===== config.mk =====
export PLATFORM = asap7
export DESIGN_NAME = ahb_lite_nslave_mux
export DESIGN_NICKNAME = d
export VERILOG_FILES = /design/src/rtl/ahb_lite_nslave_mux.sv
export SDC_FILE = /design/constraint.sdc
export NUM_CORES = 1
export LEC_CHECK = 0
export ABC_AREA = 1
export BUFFER_PORTS_ARGS = -buffer_cell BUFx3_ASAP7_75t_R
export CAP_MARGIN = 40
export CORE_ASPECT_RATIO = 2
export CORE_UTILIZATION = 30
export CORNER = TC
export CTS_BUF_LIST = BUFx8_ASAP7_75t_R
export DETAILED_ROUTE_END_ITERATION = 12
export PLACE_DENSITY = 0.69
export SETUP_SLACK_MARGIN = 20.0
export SLEW_MARGIN = 0
export SYNTH_ARGS = -nofsm -noshare
export SYNTH_HDL_FRONTEND = slang
export SYNTH_SLANG_ARGS = --single-unit

===== constraint.sdc =====
# times in ps, capacitances in fF
create_clock -name HCLK -period 300 [get_ports HCLK]
set_input_delay 45 -clock HCLK [delete_from_list [all_inputs] [get_ports HCLK]]
set_output_delay 45 -clock HCLK [all_outputs]
set_load 0.5 [all_outputs]

===== src/rtl/ahb_lite_nslave_mux.sv =====
// AHB-Lite single-master interconnect: address decode, data-phase owner tracking,
// response mux, built-in erroring default slave and a saturating bus-error counter.
module ahb_lite_nslave_mux #(
    parameter int NUM_SLAVES = 4,
    parameter int ADDR_W     = 32,
    parameter int DATA_W     = 32,
    parameter logic [NUM_SLAVES*ADDR_W-1:0] SLV_BASE =
        {32'h3000_0000, 32'h2000_0000, 32'h1000_0000, 32'h0000_0000},
    parameter logic [NUM_SLAVES*ADDR_W-1:0] SLV_MASK = {4{32'hF000_0000}},
    parameter int ERRCNT_W   = 8
) (
    input  logic                         HCLK,
    input  logic                         HRESETn,
    input  logic [ADDR_W-1:0]            HADDR,
    input  logic [1:0]                   HTRANS,
    input  logic                         HWRITE,
    input  logic [2:0]                   HSIZE,
    input  logic [2:0]                   HBURST,
    input  logic [3:0]                   HPROT,
    input  logic [DATA_W-1:0]            HWDATA,
    output logic [DATA_W-1:0]            HRDATA,
    output logic                         HREADY,
    output logic                         HRESP,
    output logic [ADDR_W-1:0]            haddr_s,
    output logic [1:0]                   htrans_s,
    output logic                         hwrite_s,
    output logic [2:0]                   hsize_s,
    output logic [2:0]                   hburst_s,
    output logic [3:0]                   hprot_s,
    output logic [DATA_W-1:0]            hwdata_s,
    output logic [NUM_SLAVES-1:0]        hsel_s,
    input  logic [NUM_SLAVES-1:0]        hreadyout_s,
    input  logic [NUM_SLAVES-1:0]        hresp_s,
    input  logic [NUM_SLAVES*DATA_W-1:0] hrdata_s,
    output logic [ERRCNT_W-1:0]          err_cnt,
    input  logic                         err_clr
);

    typedef enum logic [1:0] {DS_OK, DS_ERR1, DS_ERR2} ds_state_t;

    logic [NUM_SLAVES-1:0] match;
    logic [NUM_SLAVES-1:0] dec_sel;
    logic                  dec_hit;
    logic [NUM_SLAVES:0]   dsel_reg;
    logic [NUM_SLAVES:0]   dsel_next;
    ds_state_t             ds_state_reg;
    logic                  ds_ready_reg;
    logic                  ds_resp_reg;
    logic                  slv_ready;
    logic                  slv_resp;
    logic [DATA_W-1:0]     slv_rdata;
    logic                  ds_start;
    logic                  err_hit;
    logic [ERRCNT_W-1:0]   err_cnt_reg;

    assign haddr_s  = HADDR;
    assign htrans_s = HTRANS;
    assign hwrite_s = HWRITE;
    assign hsize_s  = HSIZE;
    assign hburst_s = HBURST;
    assign hprot_s  = HPROT;
    assign hwdata_s = HWDATA;

    generate
        for (genvar gi = 0; gi < NUM_SLAVES; gi++) begin : g_match
            assign match[gi] = ((HADDR & SLV_MASK[gi*ADDR_W +: ADDR_W]) ==
                                (SLV_BASE[gi*ADDR_W +: ADDR_W] & SLV_MASK[gi*ADDR_W +: ADDR_W]));
        end
    endgenerate

    // Lowest matching index wins so overlapping windows still give a one-hot select.
    always_comb begin
        dec_sel = '0;
        dec_hit = 1'b0;
        for (int i = 0; i < NUM_SLAVES; i++) begin
            if (match[i] && !dec_hit) begin
                dec_sel[i] = 1'b1;
                dec_hit    = 1'b1;
            end
        end
    end

    assign hsel_s    = dec_sel;
    assign dsel_next = {~dec_hit, dec_sel};

    always_comb begin
        slv_ready = 1'b0;
        slv_resp  = 1'b0;
        slv_rdata = '0;
        for (int i = 0; i < NUM_SLAVES; i++) begin
            if (dsel_reg[i]) begin
                slv_ready = hreadyout_s[i];
                slv_resp  = hresp_s[i];
                slv_rdata = hrdata_s[i*DATA_W +: DATA_W];
            end
        end
    end

    assign HREADY = dsel_reg[NUM_SLAVES] ? ds_ready_reg : slv_ready;
    assign HRESP  = dsel_reg[NUM_SLAVES] ? ds_resp_reg  : slv_resp;
    assign HRDATA = dsel_reg[NUM_SLAVES] ? '0           : slv_rdata;

    always_ff @(posedge HCLK or negedge HRESETn) begin
        if (!HRESETn) begin
            dsel_reg <= {1'b1, {NUM_SLAVES{1'b0}}};
        end else if (HREADY) begin
            dsel_reg <= dsel_next;
        end
    end

    // Only active transfers to unmapped space error; IDLE/BUSY get a zero-wait OKAY.
    assign ds_start = HREADY && !dec_hit && HTRANS[1];

    always_ff @(posedge HCLK or negedge HRESETn) begin
        if (!HRESETn) begin
            ds_state_reg <= DS_OK;
            ds_ready_reg <= 1'b1;
            ds_resp_reg  <= 1'b0;
        end else begin
            case (ds_state_reg)
                DS_ERR1: begin
                    ds_state_reg <= DS_ERR2;
                    ds_ready_reg <= 1'b1;
                    ds_resp_reg  <= 1'b1;
                end
                default: begin
                    if (ds_start) begin
                        ds_state_reg <= DS_ERR1;
                        ds_ready_reg <= 1'b0;
                        ds_resp_reg  <= 1'b1;
                    end else begin
                        ds_state_reg <= DS_OK;
                        ds_ready_reg <= 1'b1;
                        ds_resp_reg  <= 1'b0;
                    end
                end
            endcase
        end
    end

    assign err_hit = !HREADY && HRESP;

    always_ff @(posedge HCLK or negedge HRESETn) begin
        if (!HRESETn) begin
            err_cnt_reg <= '0;
        end else if (err_clr) begin
            err_cnt_reg <= '0;
        end else if (err_hit && !(&err_cnt_reg)) begin
            err_cnt_reg <= err_cnt_reg + 1'b1;
        end
    end

    assign err_cnt = err_cnt_reg;

endmodule

==> results by stage, run 1 <==
Drt:
- The detailed-route wire length is about 1400 um.
- The total length of routed M4 wires is 156 um.
- In this run the remaining antenna-violating nets after routing total 0.
- The wire length on M2 is 369 um.
- The detailed-route wire length per cell is roughly 2.2 um.
- For this run, design rule violations remaining after detail routing come to 0.
- The number of DRC markers after the initial detailed-route iteration is 111.
- Summed over all nets, wire length on M3 after detailed routing comes to about 660 um.
- After detailed routing, the number of vias per cell comes to about 6.4.
- The number of optimization iterations in the first detailed-route pass is 4.
- The routed layout has ~4000 vias.

STA:
- The worst slew margin relative to its limit is 0.703.
- The final period utilization is 1.04.
- The number of hold violations in the final report was 2.
- Setup violations remaining at the end of the flow were counted as 32.
- The smallest clock period supported by the final layout is computed as around 310 ps.
- Adding up every negative setup slack in the final design gives -282 ps.
- In the post-route analysis, the smallest setup slack over all paths is -12.6 ps.
- The number of slew-limit violations in the final report is 0.
- The worst hold slack is -0.0981 ps.
- For the pin with the worst max-slew slack, the measured transition is around 95 ps.
- Setup repair after global routing could not meet its margin everywhere.
- For the final database, setup skew stands at around 1.8 ps.
- For this run, the top clock speed supported by timing is around 3200 MHz.

Worst setup path:
- The nature of the critical path startpoint is a flop.
- The worst endpoint data arrival time is 268 ps.
- The startpoint of the most critical register-to-register path is dsel_reg[2].
- The kind of end point of the critical path is an output pin.
- The type of the worst setup path is flop to output pin.
- The slack of the worst reg-to-reg path is 23 ps.
- The data required time of the critical path is 255 ps.
- The depth of the worst register-to-register path is 10.
- The capture point of the worst reg-to-reg path is err_cnt[4].
- The maximum net fanout on the critical path is 14.

Logic synthesis:
- Synthesis instantiated 23 different standard cells from the library.
- The post-synthesis compound-gate area fraction came to 0.463.
- The number of storage elements in the synthesis netlist is 17.
- The cell area that synthesis handed to floorplanning was around 40 um2.
- The commonest register cell after synthesis is DFFASRHQNx1_ASAP7_75t_R.
- Of the synthesized area, sequential elements account for 0.163.
- The cell count after synthesis is around 370.
- For this run, the number of Yosys warnings is 1.
- In the post-synthesis netlist, the biggest area contributors are OA21x2_ASAP7_75t_R (25%), BUFx2_ASAP7_75t_R (19%), DFFASRHQNx1_ASAP7_75t_R (16%), AO221x1_ASAP7_75t_R (12%), NOR2x1_ASAP7_75t_R (4.6%).
- The dominant combinational cell family by area after synthesis is compound AO/OA/AOI/OAI gates.
- The share of synthesized area in the top cell type comes to 0.250.
- The adder-cell share of the synthesized area is 0.
- Among all cell types in the netlist, the one instantiated most often is BUFx2_ASAP7_75t_R.
- The share of the synthesized netlist area taken by xor and xnor gates is 0.00809.
- The proportion of register bits with asynchronous set or reset after synthesis is 1.00.
- The simple-gate portion of the synthesized area is 0.127.
- After synthesis, the mean cell area works out to between 0.1 and 0.15 um2.
- By count the netlist is led by BUFx2_ASAP7_75t_R (103), OA21x2_ASAP7_75t_R (97), AO221x1_ASAP7_75t_R (32).
- The library cell with the largest summed area after synthesis is OA21x2_ASAP7_75t_R.

Cells and area:
- After the last flow step, the layout net total stands at 721.
- The antenna cell count is 0.
- After filler insertion, the fill cell instance count of the layout stands at about 700.
- The register with the most flip-flops in the layout has 8 of them.
- After routing the design area is 56.7 um2.
- The layout-stage area growth over the synthesis result is 43.1%.
- The ratio of cells with drive above 1 in the final layout is 0.679.

Die:
- The starting density of the core is 0.307.
- The y dimension of the die is between 15 and 20 um.
- The number of ports placed on the die boundary is 339.
- The floorplan has just under 60 rows.
- The placeable core region is roughly 130 um2.
- The width of the chip is 10.1 um.
- The area enclosed by the die boundary is between 150 and 200 um2.

Power and ir drop:
- Power spread over the standard cell area amounts to roughly 15000 nW/um2.
- Internal power comes to 536 uW.
- The relative contribution of sequential cells to total power is 0.088.
- The worst voltage drop across the vdd grid is a little under 4 mV.
- Summed over all nets, the switching power comes to 324 uW.
- The part of the power in the clock network is 0.066.
- The share of total power dissipated in combinational logic is 0.846.
- For this design the static power due to leakage is 0.0581 uW.
- The net switching fraction of the power is 0.376.

CTS:
- TritonCTS built the clock tree.
- Clock tree synthesis inserted a total of 3 buffers.
- The clock slew seen by the registers of the worst setup and hold paths is 14 ps.
- The H-tree depth reported by CTS is 1.
- At the later pin of the worst-skew pair, clock insertion delay measures 44 ps.
- The root cell of the clock tree is BUFx8_ASAP7_75t_R.
- The clock sink count is 17.
- No sink is reached through more buffers than the 2 on the longest clock path.

Placement:
- The number of buffers inserted by port buffering is around 190.
- The placed instances occupy a cell area of ~54 um2.
- At the end of routability-driven placement, the weighted congestion stood at approximately 0.57.
- Summed over all nets, the half-perimeter wirelength after detailed placement is roughly 1100 um.

Global route:
- The global-route congestion overflow total is 0.
- The overall routing resource usage is 0.0848.
- The largest net degree at the start of global routing is 33.
- The number of global-route vias before repair is slightly below 4000.
- The first global-routing pass estimated roughly 2000 um of wire.

Outcome:
- The run finished, with violations left.
- The final reports fail on negative hold slack, negative setup slack.

Flow run:
- The number of maximum-capacitance constraint violations is 0.

Min path:
- The path category of the worst min-delay check is primary input to async pin.
-- metal layers --
metal  vias up  part of all wire  track usage
M7           -                 0            0
M6           4            0.0074      0.00821
M5          34              0.12       0.0637
M4         221              0.11       0.0252
M3         315              0.48        0.175
M2        1928              0.27        0.146
M1        1458                 -            -
-- worst max path at each step --
stage                             to   startpoint  slack [ps]  cells after the start
after floorplan           HRDATA[22]  dsel_reg[1]          29                      7
after global placement    err_cnt[6]  dsel_reg[2]          27                      9
after detailed placement  err_cnt[4]  dsel_reg[2]          21                      9
after CTS                 HRDATA[21]  dsel_reg[1]         -12                      7
after global routing      HRDATA[21]  dsel_reg[1]         -21                      7
final                     HRDATA[21]  dsel_reg[1]         -13                      7
-- critical path: stages (launching register included) --
cell	delay (ps)
DFFASRHQNx1_ASAP7_75t_R	64
INVx2_ASAP7_75t_R	20
NOR2x2_ASAP7_75t_R	17
BUFx6f_ASAP7_75t_R	26
AO221x1_ASAP7_75t_R	34
OA21x2_ASAP7_75t_R	19
OA21x2_ASAP7_75t_R	23
BUFx3_ASAP7_75t_R	18
-- power groups by stage --
stage / clock (uW) / combinational [uW] / sequential (uW)
floorplan: 0 / 504 / 77.0
global placement: 0 / 675 / 77.3
detailed placement: 0 / 681 / 77.6
CTS: 56.9 / 706 / 76.8
global route: 58.5 / 759 / 76.4
finish: 56.9 / 728 / 75.6
-- per-stage QoR --
| step | util | instances | setup WS, ps | power, uW |
|---|---|---|---|---|
| finish | 0.439 | 622 | -12.6 | 860 |
| global route | 0.439 | 622 | -21.2 | 893 |
| CTS | 0.431 | 614 | -12.3 | 840 |
| detailed placement | 0.419 | 602 | 21.4 | 759 |
| global placement | 0.419 | 602 | 27.4 | 752 |
| floorplan | - | 382 | 29.4 | 581 |
-- kinds of logic after synthesis --
group / after synthesis
AO/OA/AOI/OAI: 163
buffers and inverters: 136
AND/OR/NAND/NOR: 47
flip-flops: 17
XOR/XNOR: 2
other: 1
-- cell usage in the layout (no fill, tap or decap), types with 3 or more instances in the layout --
cell	n
AND2x2_ASAP7_75t_R	3
AND3x1_ASAP7_75t_R	6
AO21x1_ASAP7_75t_R	6
AO221x1_ASAP7_75t_R	32
AOI21x1_ASAP7_75t_R	13
BUFx3_ASAP7_75t_R	214
BUFx6f_ASAP7_75t_R	9
BUFx8_ASAP7_75t_R	3
DFFASRHQNx1_ASAP7_75t_R	17
INVx1_ASAP7_75t_R	25
INVx2_ASAP7_75t_R	3
NAND2x1_ASAP7_75t_R	5
NAND3x1_ASAP7_75t_R	5
NOR2x1_ASAP7_75t_R	20
OA21x2_ASAP7_75t_R	97
OAI21x1_ASAP7_75t_R	15
TIEHIx1_ASAP7_75t_R	17
-- cell type report --
cell class              count  area (um2)  share of cell area
clock buffers               3       0.525             0.00926
inverters                  29        1.37              0.0242
flip-flops and latches     17        6.44               0.114
clock inverters             1      0.0437            0.000771
multi-input cells         212        23.9               0.421
repair buffers            225        20.3               0.357
well taps                 118        3.44              0.0607
tie cells                  17       0.744              0.0131
-- timing repair --
item	in CTS	in global routing
hold buffers	0	0
setup buffers	7	8
pin swaps	3	6
setup endpoints to repair	34	47
cloned	1	0
gates resized for setup	9	11
Power figures use the tool's default switching activity.
==> run 2: changes to the inputs <==
--- a/config.mk
+++ b/config.mk
@@ -5,16 +5,16 @@
 export SDC_FILE = /design/constraint.sdc
 export NUM_CORES = 1
 export LEC_CHECK = 0
-export ABC_AREA = 1
 export BUFFER_PORTS_ARGS = -buffer_cell BUFx3_ASAP7_75t_R
 export CAP_MARGIN = 40
 export CORE_ASPECT_RATIO = 2
+export CORE_MARGIN = 2.5
 export CORE_UTILIZATION = 30
 export CORNER = TC
 export CTS_BUF_LIST = BUFx8_ASAP7_75t_R
 export DETAILED_ROUTE_END_ITERATION = 12
 export PLACE_DENSITY = 0.69
-export SETUP_SLACK_MARGIN = 20.0
+export SETUP_SLACK_MARGIN = 30.0
 export SLEW_MARGIN = 0
 export SYNTH_ARGS = -nofsm -noshare
 export SYNTH_HDL_FRONTEND = slang
==> run 2 against run 1 <==
Compared with the run above: the run ends with negative setup slack unresolved; total power fell by 82%; register-to-register slack got worse by 47 ps; sequential power fell by 51%; hold slack improved by 0.11 ps; die area rose by 51%; clock-buffer cell count did not move; synthesized cell count rose by 2.7%; clock skew barely moved; core utilization fell by 0.24 points; clock power fell by 2%; non-clock buffer count fell by 11; combinational power fell by 92%; largest cell class unchanged.
==> results by stage, run 2 <==
STA:
- Hold timing on the final database bottoms out at a slack of roughly 0.010 ps.
- Counting I/O delays and the setup requirement, the final critical path takes around 340 ps.
- The worst-case clock skew is 1.78 ps.
- The number of slew-limit violations in the final report is 0.
- In the post-route analysis, the smallest setup slack over all paths is -44.9 ps.
- The maximum clock frequency is ~2900 MHz.
- The transition time at the pin with the least slew margin is 84.7 ps.
- The final period utilization is 1.15.
- The number of hold violations in the final report came to 0.
- Setup violations remaining at the end of the flow were counted as 41.
- Setup repair after global routing could not meet its margin everywhere.
- The worst slew margin relative to its limit is 0.735.

Drt:
- Using the TritonRoute via totals, the vias-per-cell ratio works out to 6.62.
- The number of nets with antenna violations after routing is 0.
- For this block, the via count after detailed routing is between 4000 and 5000.
- The detailed-route wire length per cell is between 2 and 3 um.
- The remaining design rule violation count is 0.
- The wire length on M2 is about 400 um.
- The M3 routed wirelength is roughly 660 um.
- The routed design uses around 280 um of M4 wire.
- The number of DRC markers after the initial detailed-route iteration is about 120.
- Summed over all layers, the routed wires come to ~1800 um.
- The top layer used by detailed routing is M7.
- Before antenna repair, the detailed router went through 4 iterations.

Logic synthesis:
- For this run, the register share of the synthesized area comes to 0.162.
- The proportion of register bits with asynchronous set or reset after synthesis is 1.00.
- The commonest register cell after synthesis is DFFASRHQNx1_ASAP7_75t_R.
- The cell count after synthesis is approximately 380.
- The netlist uses 26 different library cells.
- The cell area after synthesis is slightly below 40 um2.
- A synthesized cell averages 0.106 um2.
- For this run, the number of Yosys warnings is 1.
- The number of storage elements in the synthesis netlist is 17.
- Of the post-synthesis cell area, the dominant cell type holds 0.195.
- The library cell with the largest summed area after synthesis is BUFx2_ASAP7_75t_R.
- Yosys attributes the largest share of cell area to BUFx2_ASAP7_75t_R (19%), DFFASRHQNx1_ASAP7_75t_R (16%), AND2x2_ASAP7_75t_R (16%), AO221x1_ASAP7_75t_R (12%), OA211x2_ASAP7_75t_R (11%).
- By instance count, the leading cell after synthesis is BUFx2_ASAP7_75t_R.
- Ranked by instance count, the synthesized netlist is headed by BUFx2_ASAP7_75t_R (106), AND2x2_ASAP7_75t_R (71), AO21x1_ASAP7_75t_R (40).

CTS:
- CTS built an H-tree with a depth of 1.
- The CTS buffer count is 3.
- TritonCTS built the clock tree.
- Counting every sink on the clock net gives 17.
- The root cell of the clock tree is BUFx8_ASAP7_75t_R.
- The insertion delay of the later-clocked pin in the worst-skew pair is roughly 44 ps.
- The hold-fix buffer count after cts is 0.
- Counting along the longest clock path gives a buffer depth of 2.
- The clock slew seen by the registers of the worst setup and hold paths is ~14 ps.

Global route:
- Entering global routing, the biggest net connects 35 pins.
- The first-pass GRT wire length is ~2500 um.
- The number of global-route vias before repair is about 4000.
- In the global route stage, overall resource usage came out at 0.0715.
- For this run the aggregate overflow at the end of global routing stands at 0.

Min path:
- The path category of the worst min-delay check is primary input to async pin.

Cells and area:
- In the final layout, the share of cells above drive strength 1 is 0.683.
- Once layout is complete, the utilization of the core stands at 0.437.
- The count of filler cells inserted in the layout is between 600 and 700.
- The flip-flop count of the largest register after layout is 8.
- The antenna cell count is 0.
- In the layout the commonest cells are BUFx3_ASAP7_75t_R (205), AND2x2_ASAP7_75t_R (70), AO21x1_ASAP7_75t_R (40).
- The leading cell type in the layout, fill and taps excluded is BUFx3_ASAP7_75t_R.
- The layout-stage area growth over the synthesis result is 41.2%.
- The net total in the final layout is 721.

Worst setup path:
- In this design, the stage delay of the slowest critical-path cell is roughly 65 ps.
- The gate family responsible for the most delay along the worst path is compound AO/OA/AOI/OAI gates.
- The slowest stage of the critical path belongs to the cell DFFASRHQNx1_ASAP7_75t_R.
- Traced cell by cell, the critical path runs through BUFx10 > AND2x2 > AO221x1 > OA211x2 > AO21x1 > AND2x2 > BUFx3.
- In this run the critical register-to-register path is launched from dsel_reg[1].
- The number of cells on the critical path is 7.
- By startpoint and endpoint, the worst setup path is classified as flop to output pin.
- STA puts the critical path data arrival time at ~300 ps.
- The number of buffers and inverters on the critical path is 2.
- The maximum net fanout on the critical path is 34.
- Data on the critical path is required at its endpoint by ~260 ps.
- The capture point of the worst reg-to-reg path is err_cnt[5].
- The depth of the worst register-to-register path is 10.
- The critical path ends at HRDATA[27].
- The most numerous cell type found on the critical path is AND2x2_ASAP7_75t_R.
- The slack of the worst reg-to-reg path is -24 ps.
- The worst setup path is captured at an output pin.
- The nature of the critical path startpoint is a flop.
- The first element of the critical path is dsel_reg[1].

Die:
- The placeable core region is between 100 and 150 um2.
- For this configuration, the core starts out at a cell density of 0.310.
- Pin placement for this block handled approximately 340 I/O pins.
- The die is between 20 and 25 um tall.
- Measured along the x axis, the die boundary spans approximately 13 um.
- The area enclosed by the die boundary is 279 um2.
- The floorplan row count is around 60.

Placement:
- The pre-CTS worst setup slack is -5.24 ps.
- Summed over all nets, the half-perimeter wirelength after detailed placement is ~1600 um.
- The number of buffers inserted by port buffering is roughly 190.
- The placer's final routability congestion estimate is around 0.56.

Power and ir drop:
- The net switching fraction of the power is 0.240.
- The design draws ~150 uW.
- The part of the power in the clock network is 0.368.
- The relative contribution of sequential cells to total power is 0.245.
- VDD sags by at most approximately 1.4 mV.
- The share of total power dissipated in combinational logic is 0.387.
- Dividing total power by cell area gives a power density of ~2700 nW/um2.
- The internal power of the cells totals between 100 and 150 uW.
- The net load switching power is 36.5 uW.
- In this run the static leakage power is about 0.065 uW.

Outcome:
- The flow ran to the end, but the final reports show violations.
- The checks that failed: negative setup slack.

Flow run:
- The tool flagged a number of max-cap violations equal to 0.
[run 2: changes by cell type after synthesis, sizes merged, moves of 3 or more]
cell | before | now
AND2 | 3 | 71
AO21 | 6 | 41
AO31 | 0 | 5
AOI21 | 13 | 2
INV | 29 | 24
NAND2 | 7 | 2
NAND3 | 6 | 1
NOR2 | 22 | 9
OA21 | 97 | 3
OA211 | 0 | 37
OAI21 | 15 | 0
OR2 | 1 | 4
OR3 | 0 | 3
OR4 | 0 | 4
[run 2: area by class of cell]
type | count | area (um2) | share of cell area
flip-flops and latches | 17 | 6.44 | 0.115
clock inverters | 1 | 0.0437 | 0.000781
well taps | 118 | 3.44 | 0.0614
inverters | 24 | 1.21 | 0.0216
multi-input cells | 228 | 24.3 | 0.434
clock buffers | 3 | 0.525 | 0.00937
tie cells | 17 | 0.744 | 0.0133
repair buffers | 214 | 19.3 | 0.345
[run 2: timing repair]
| item | in CTS | in global routing |
|---|---|---|
| gates resized for setup | 5 | 3 |
| endpoints found under the setup margin | 42 | 46 |
| pin swaps | 1 | 0 |
| setup buffers | 2 | 1 |
[run 2: cell families (layout without fill, tap and decap cells)]
group,count (synthesis),after routing,synth area share
compound gates,124,124,0.376
buf+inv,130,242,0.225
simple gates,104,104,0.235
other cells,1,17,0.00110
flops,17,17,0.162
[run 2: metrics by stage]
stage,instance area [um2],setup TNS [ps],std cells
4_1_cts,55.8,-1405,621
3_5_place_dp,54.8,-11.3,615
2_1_floorplan,40.5,0,392
3_3_place_gp,54.8,-3.86,615
6_report,56.0,-1515,622
5_1_grt,56.0,-1853,622
[run 2: metal layers]
| metal | vias to the layer above | GRT usage |
|---|---|---|
| M6 | 4 | 0.00235 |
| M3 | 345 | 0.116 |
| M4 | 257 | 0.0501 |
| M7 | - | 0.00362 |
| M2 | 1991 | 0.0970 |
| M1 | 1500 | - |
| M5 | 20 | 0.0970 |
[run 2: worst min path at each step]
stage | cells after the start | end | slack (ps)
floorplan | 0 | ds_ready_reg | 18
global placement | 1 | err_cnt[3] | 50
detailed placement | 1 | err_cnt[3] | 49
CTS | 1 | err_cnt[3] | 2
global route | 1 | err_cnt[3] | 1
finish | 1 | err_cnt[2] | 0.01
[run 2: power by group through the flow]
stage	combinational [uW]	clock, uW	sequential [uW]
2_1_floorplan	27.2	0	38.2
3_3_place_gp	58.3	0	38.2
3_5_place_dp	58.7	0	38.2
4_1_cts	58.9	56.2	37.3
5_1_grt	61.5	58.5	37.2
6_report	58.9	56.0	37.3
==> run 3: changes to the inputs <==
--- a/config.mk
+++ b/config.mk
@@ -8,7 +8,6 @@
 export BUFFER_PORTS_ARGS = -buffer_cell BUFx3_ASAP7_75t_R
 export CAP_MARGIN = 40
 export CORE_ASPECT_RATIO = 2
-export CORE_MARGIN = 2.5
 export CORE_UTILIZATION = 30
 export CORNER = TC
 export CTS_BUF_LIST = BUFx8_ASAP7_75t_R
==> run 3 against run 2 <==
Compared with the run above: the run still ends with negative setup slack unresolved; critical path depth grew 1; die area is 34% lower; core utilization is 0.59 points higher; clock power up 2%; critical endpoint is now HRDATA[29]; largest power group unchanged.
==> results by stage, run 3 (same netlist as run 2, synthesis figures left out) <==
Global route:
- The number of global-route vias before repair is approximately 4100.
- The first global-routing pass estimated roughly 2100 um of wire.
- The layer flagged by global routing as most heavily used is M3.
- For this run, global-route usage on M4 was measured as 0.0240.
- Entering global routing, the biggest net connects 35 pins.
- The overall routing resource usage is 0.0932.
- In the global route stage, M3 resource usage came out at 0.183.
- The global-route congestion overflow total is 0.
- The fraction of M2 tracks used by global routing is 0.145.

CTS:
- The CTS tree is done.
- The clock slew seen by the registers of the worst setup and hold paths is ~14 ps.
- TritonCTS created 3 clock buffers.
- The number of hold buffers added after CTS was 0.
- Clock latency on the worst-skew pair, taken at its later pin, is approximately 44 ps.
- The tree is rooted in a BUFx8_ASAP7_75t_R.
- The maximum number of buffers from clock root to sink is 2.
- The clock sink count is 17.
- In this run the number of H-tree levels came out at 1.

STA:
- The number of hold violations in the final report is 0.
- Setup repair after global routing could not meet its margin everywhere.
- The worst hold slack is 1.33 ps.
- Based on the critical path, the design can be clocked at up to 2910 MHz.
- The number of slew-limit violations in the final report came to 0.
- The number of failing setup endpoints in the final timing report is between 40 and 50.
- The worst slew margin relative to its limit is 0.731.
- In the finished design, the share of the clock period the worst path needs comes to 1.15.
- The final critical-path setup slack is -43.7 ps.
- After layout, the minimum clock period comes to around 340 ps.
- At the pin with the least slew margin, the transition time is approximately 86 ps.
- Between clock sinks in the finished design, the worst skew comes to between 1.5 and 2 ps.
- Summed over all failing endpoints, the final setup total negative slack is -1526 ps.

Drt:
- The M3 routed wirelength is ~680 um.
- The remaining design rule violation count is 0.
- The total length of routed M4 wires is about 150 um.
- The via density per instance is 6.46.
- For this block, wires on M2 add up to 376 um.
- In this run, the number of DRC markers left after iteration 0 of detailed routing was 116.
- For this block, the via count after detailed routing is 4071.
- For this run, the detailed router's first-pass iteration total came to 4.
- The detailed-route wire length per cell is around 2.4 um.
- After detailed routing, the total wire length is between 1000 and 1500 um.
- The number of nets with antenna violations after routing is 0.

Cells and area:
- The net total in the final layout is around 730.
- The layout has ~680 filler cells.
- In the final layout, the share of cells above drive strength 1 is 0.689.
- The flip-flop count of the largest register after layout is 8.
- The area of the multi-input gates is 24.2 um2.
- In the layout the commonest cells are BUFx3_ASAP7_75t_R (207), AND2x2_ASAP7_75t_R (71), AO21x1_ASAP7_75t_R (40).
- The register area is approximately 6.4 um2.
- The leading cell type in the layout, fill and taps excluded is BUFx3_ASAP7_75t_R.
- Summing all non-filler instances in the final layout gives an area of between 50 and 60 um2.
- The layout-stage area growth over the synthesis result is 44.1%.
- The repair_antennas step left the layout with diodes totalling 0.

Placement:
- The congestion estimate from routability-driven global placement came to between 0.5 and 0.6.
- In this run the cell area measured after placement is ~55 um2.
- Input and output buffers added on the ports amount to between 150 and 200.
- Prior to clock tree synthesis, the placed netlist has a worst setup slack of -5.64 ps.
- The estimated wirelength of the detail-placed design is approximately 1200 um.

Power and ir drop:
- The worst voltage drop across the vdd grid is 1.20 mV.
- The reported leakage power is roughly 0.07 uW.
- The total power per unit cell area is 2680 nW/um2.

Die:
- The starting density of the core is 0.307.
- The y dimension of the die is between 15 and 20 um.
- approximately 340 I/O pins were placed.
- The area enclosed by the die boundary is 185 um2.
- In this run the horizontal extent of the chip is 10.1 um.
- After floorplanning, the core was divided into between 50 and 60 placement rows.
- The region available for standard cell placement spans ~130 um2.

Worst setup path:
- The slack of the worst reg-to-reg path is -27 ps.
- Data on the critical path is required at its endpoint by around 260 ps.
- The worst setup path is of the flop to output pin kind.
- The worst register-to-register path begins at dsel_reg[1].
- Along the worst path, the maximum fanout reaches 17.
- The worst setup path is captured at an output pin.
- The capture point of the worst reg-to-reg path is err_cnt[6].
- STA puts the critical path data arrival time at about 300 ps.
- STA classifies the critical path startpoint as a flop.
- The depth of the worst register-to-register path is 10.

Flow run:
- The number of maximum-capacitance constraint violations is 0.

Outcome:
- The flow ran to the end, but the final reports show violations.
- The final reports fail on negative setup slack.

Min path:
- The worst hold path belongs to the class primary input to async pin.
==> run 3: final cells by class <==
| class | count | area share |
|---|---|---|
| clock inverters | 1 | 0.00102 |
| multi-input cells | 228 | 0.424 |
| clock buffers | 3 | 0.00918 |
| tie cells | 17 | 0.0130 |
| inverters | 24 | 0.0214 |
| repair buffers | 222 | 0.358 |
| well taps | 118 | 0.0602 |
| flip-flops and latches | 17 | 0.113 |
==> run 3: worst max-delay path, cell delays in order, from the launching register on <==
cell,delay [ps]
DFFASRHQNx1_ASAP7_75t_R,59
BUFx6f_ASAP7_75t_R,27
BUFx12f_ASAP7_75t_R,22
AND2x2_ASAP7_75t_R,22
AO221x1_ASAP7_75t_R,27
OA211x2_ASAP7_75t_R,35
AO21x1_ASAP7_75t_R,23
AND2x2_ASAP7_75t_R,20
BUFx3_ASAP7_75t_R,17
==> run 3: worst max path at each step <==
stage,startpoint,end,slack (ps)
2_1_floorplan,dsel_reg[1],err_cnt[6],21
3_3_place_gp,dsel_reg[1],err_cnt[6],-4
3_5_place_dp,dsel_reg[1],err_cnt[6],-6
4_1_cts,dsel_reg[1],HRDATA[29],-43
5_1_grt,dsel_reg[1],HRDATA[26],-50
6_report,dsel_reg[1],HRDATA[29],-44
==> run 3: power breakdown <==
| group | internal [uW] | total, uW | switching, uW |
|---|---|---|---|
| clock | 34.8 | 57.0 | 22.2 |
| sequential | 37.3 | 37.3 | 0.0000000000000252 |
| combinational | 43.6 | 58.7 | 15.0 |
| total | 116 | 153 | 37.2 |
==> run 3: metal layers <==
metal	up-vias	share of wire
M1	1516	-
M2	1951	0.25
M3	325	0.46
M4	257	0.10
M5	22	0.18
M6	0	0.0034
M7	-	0
==> run 3: what timing repair did <==
item | 4_1_cts | 5_1_grt
setup endpoints to repair | 42 | 46
setup buffers | 6 | 4
resized for setup | 18 | 5
gates cloned | 3 | 1
pin swaps | 3 | 8
==> run 3: through the flow <==
| stage | total power [uW] | utilization | cells |
|---|---|---|---|
| global placement | 96.4 | 0.423 | 612 |
| detailed placement | 96.7 | 0.423 | 612 |
| global route | 158 | 0.443 | 630 |
| floorplan | 65.3 | - | 392 |
| CTS | 153 | 0.439 | 625 |
| finish | 153 | 0.443 | 630 |
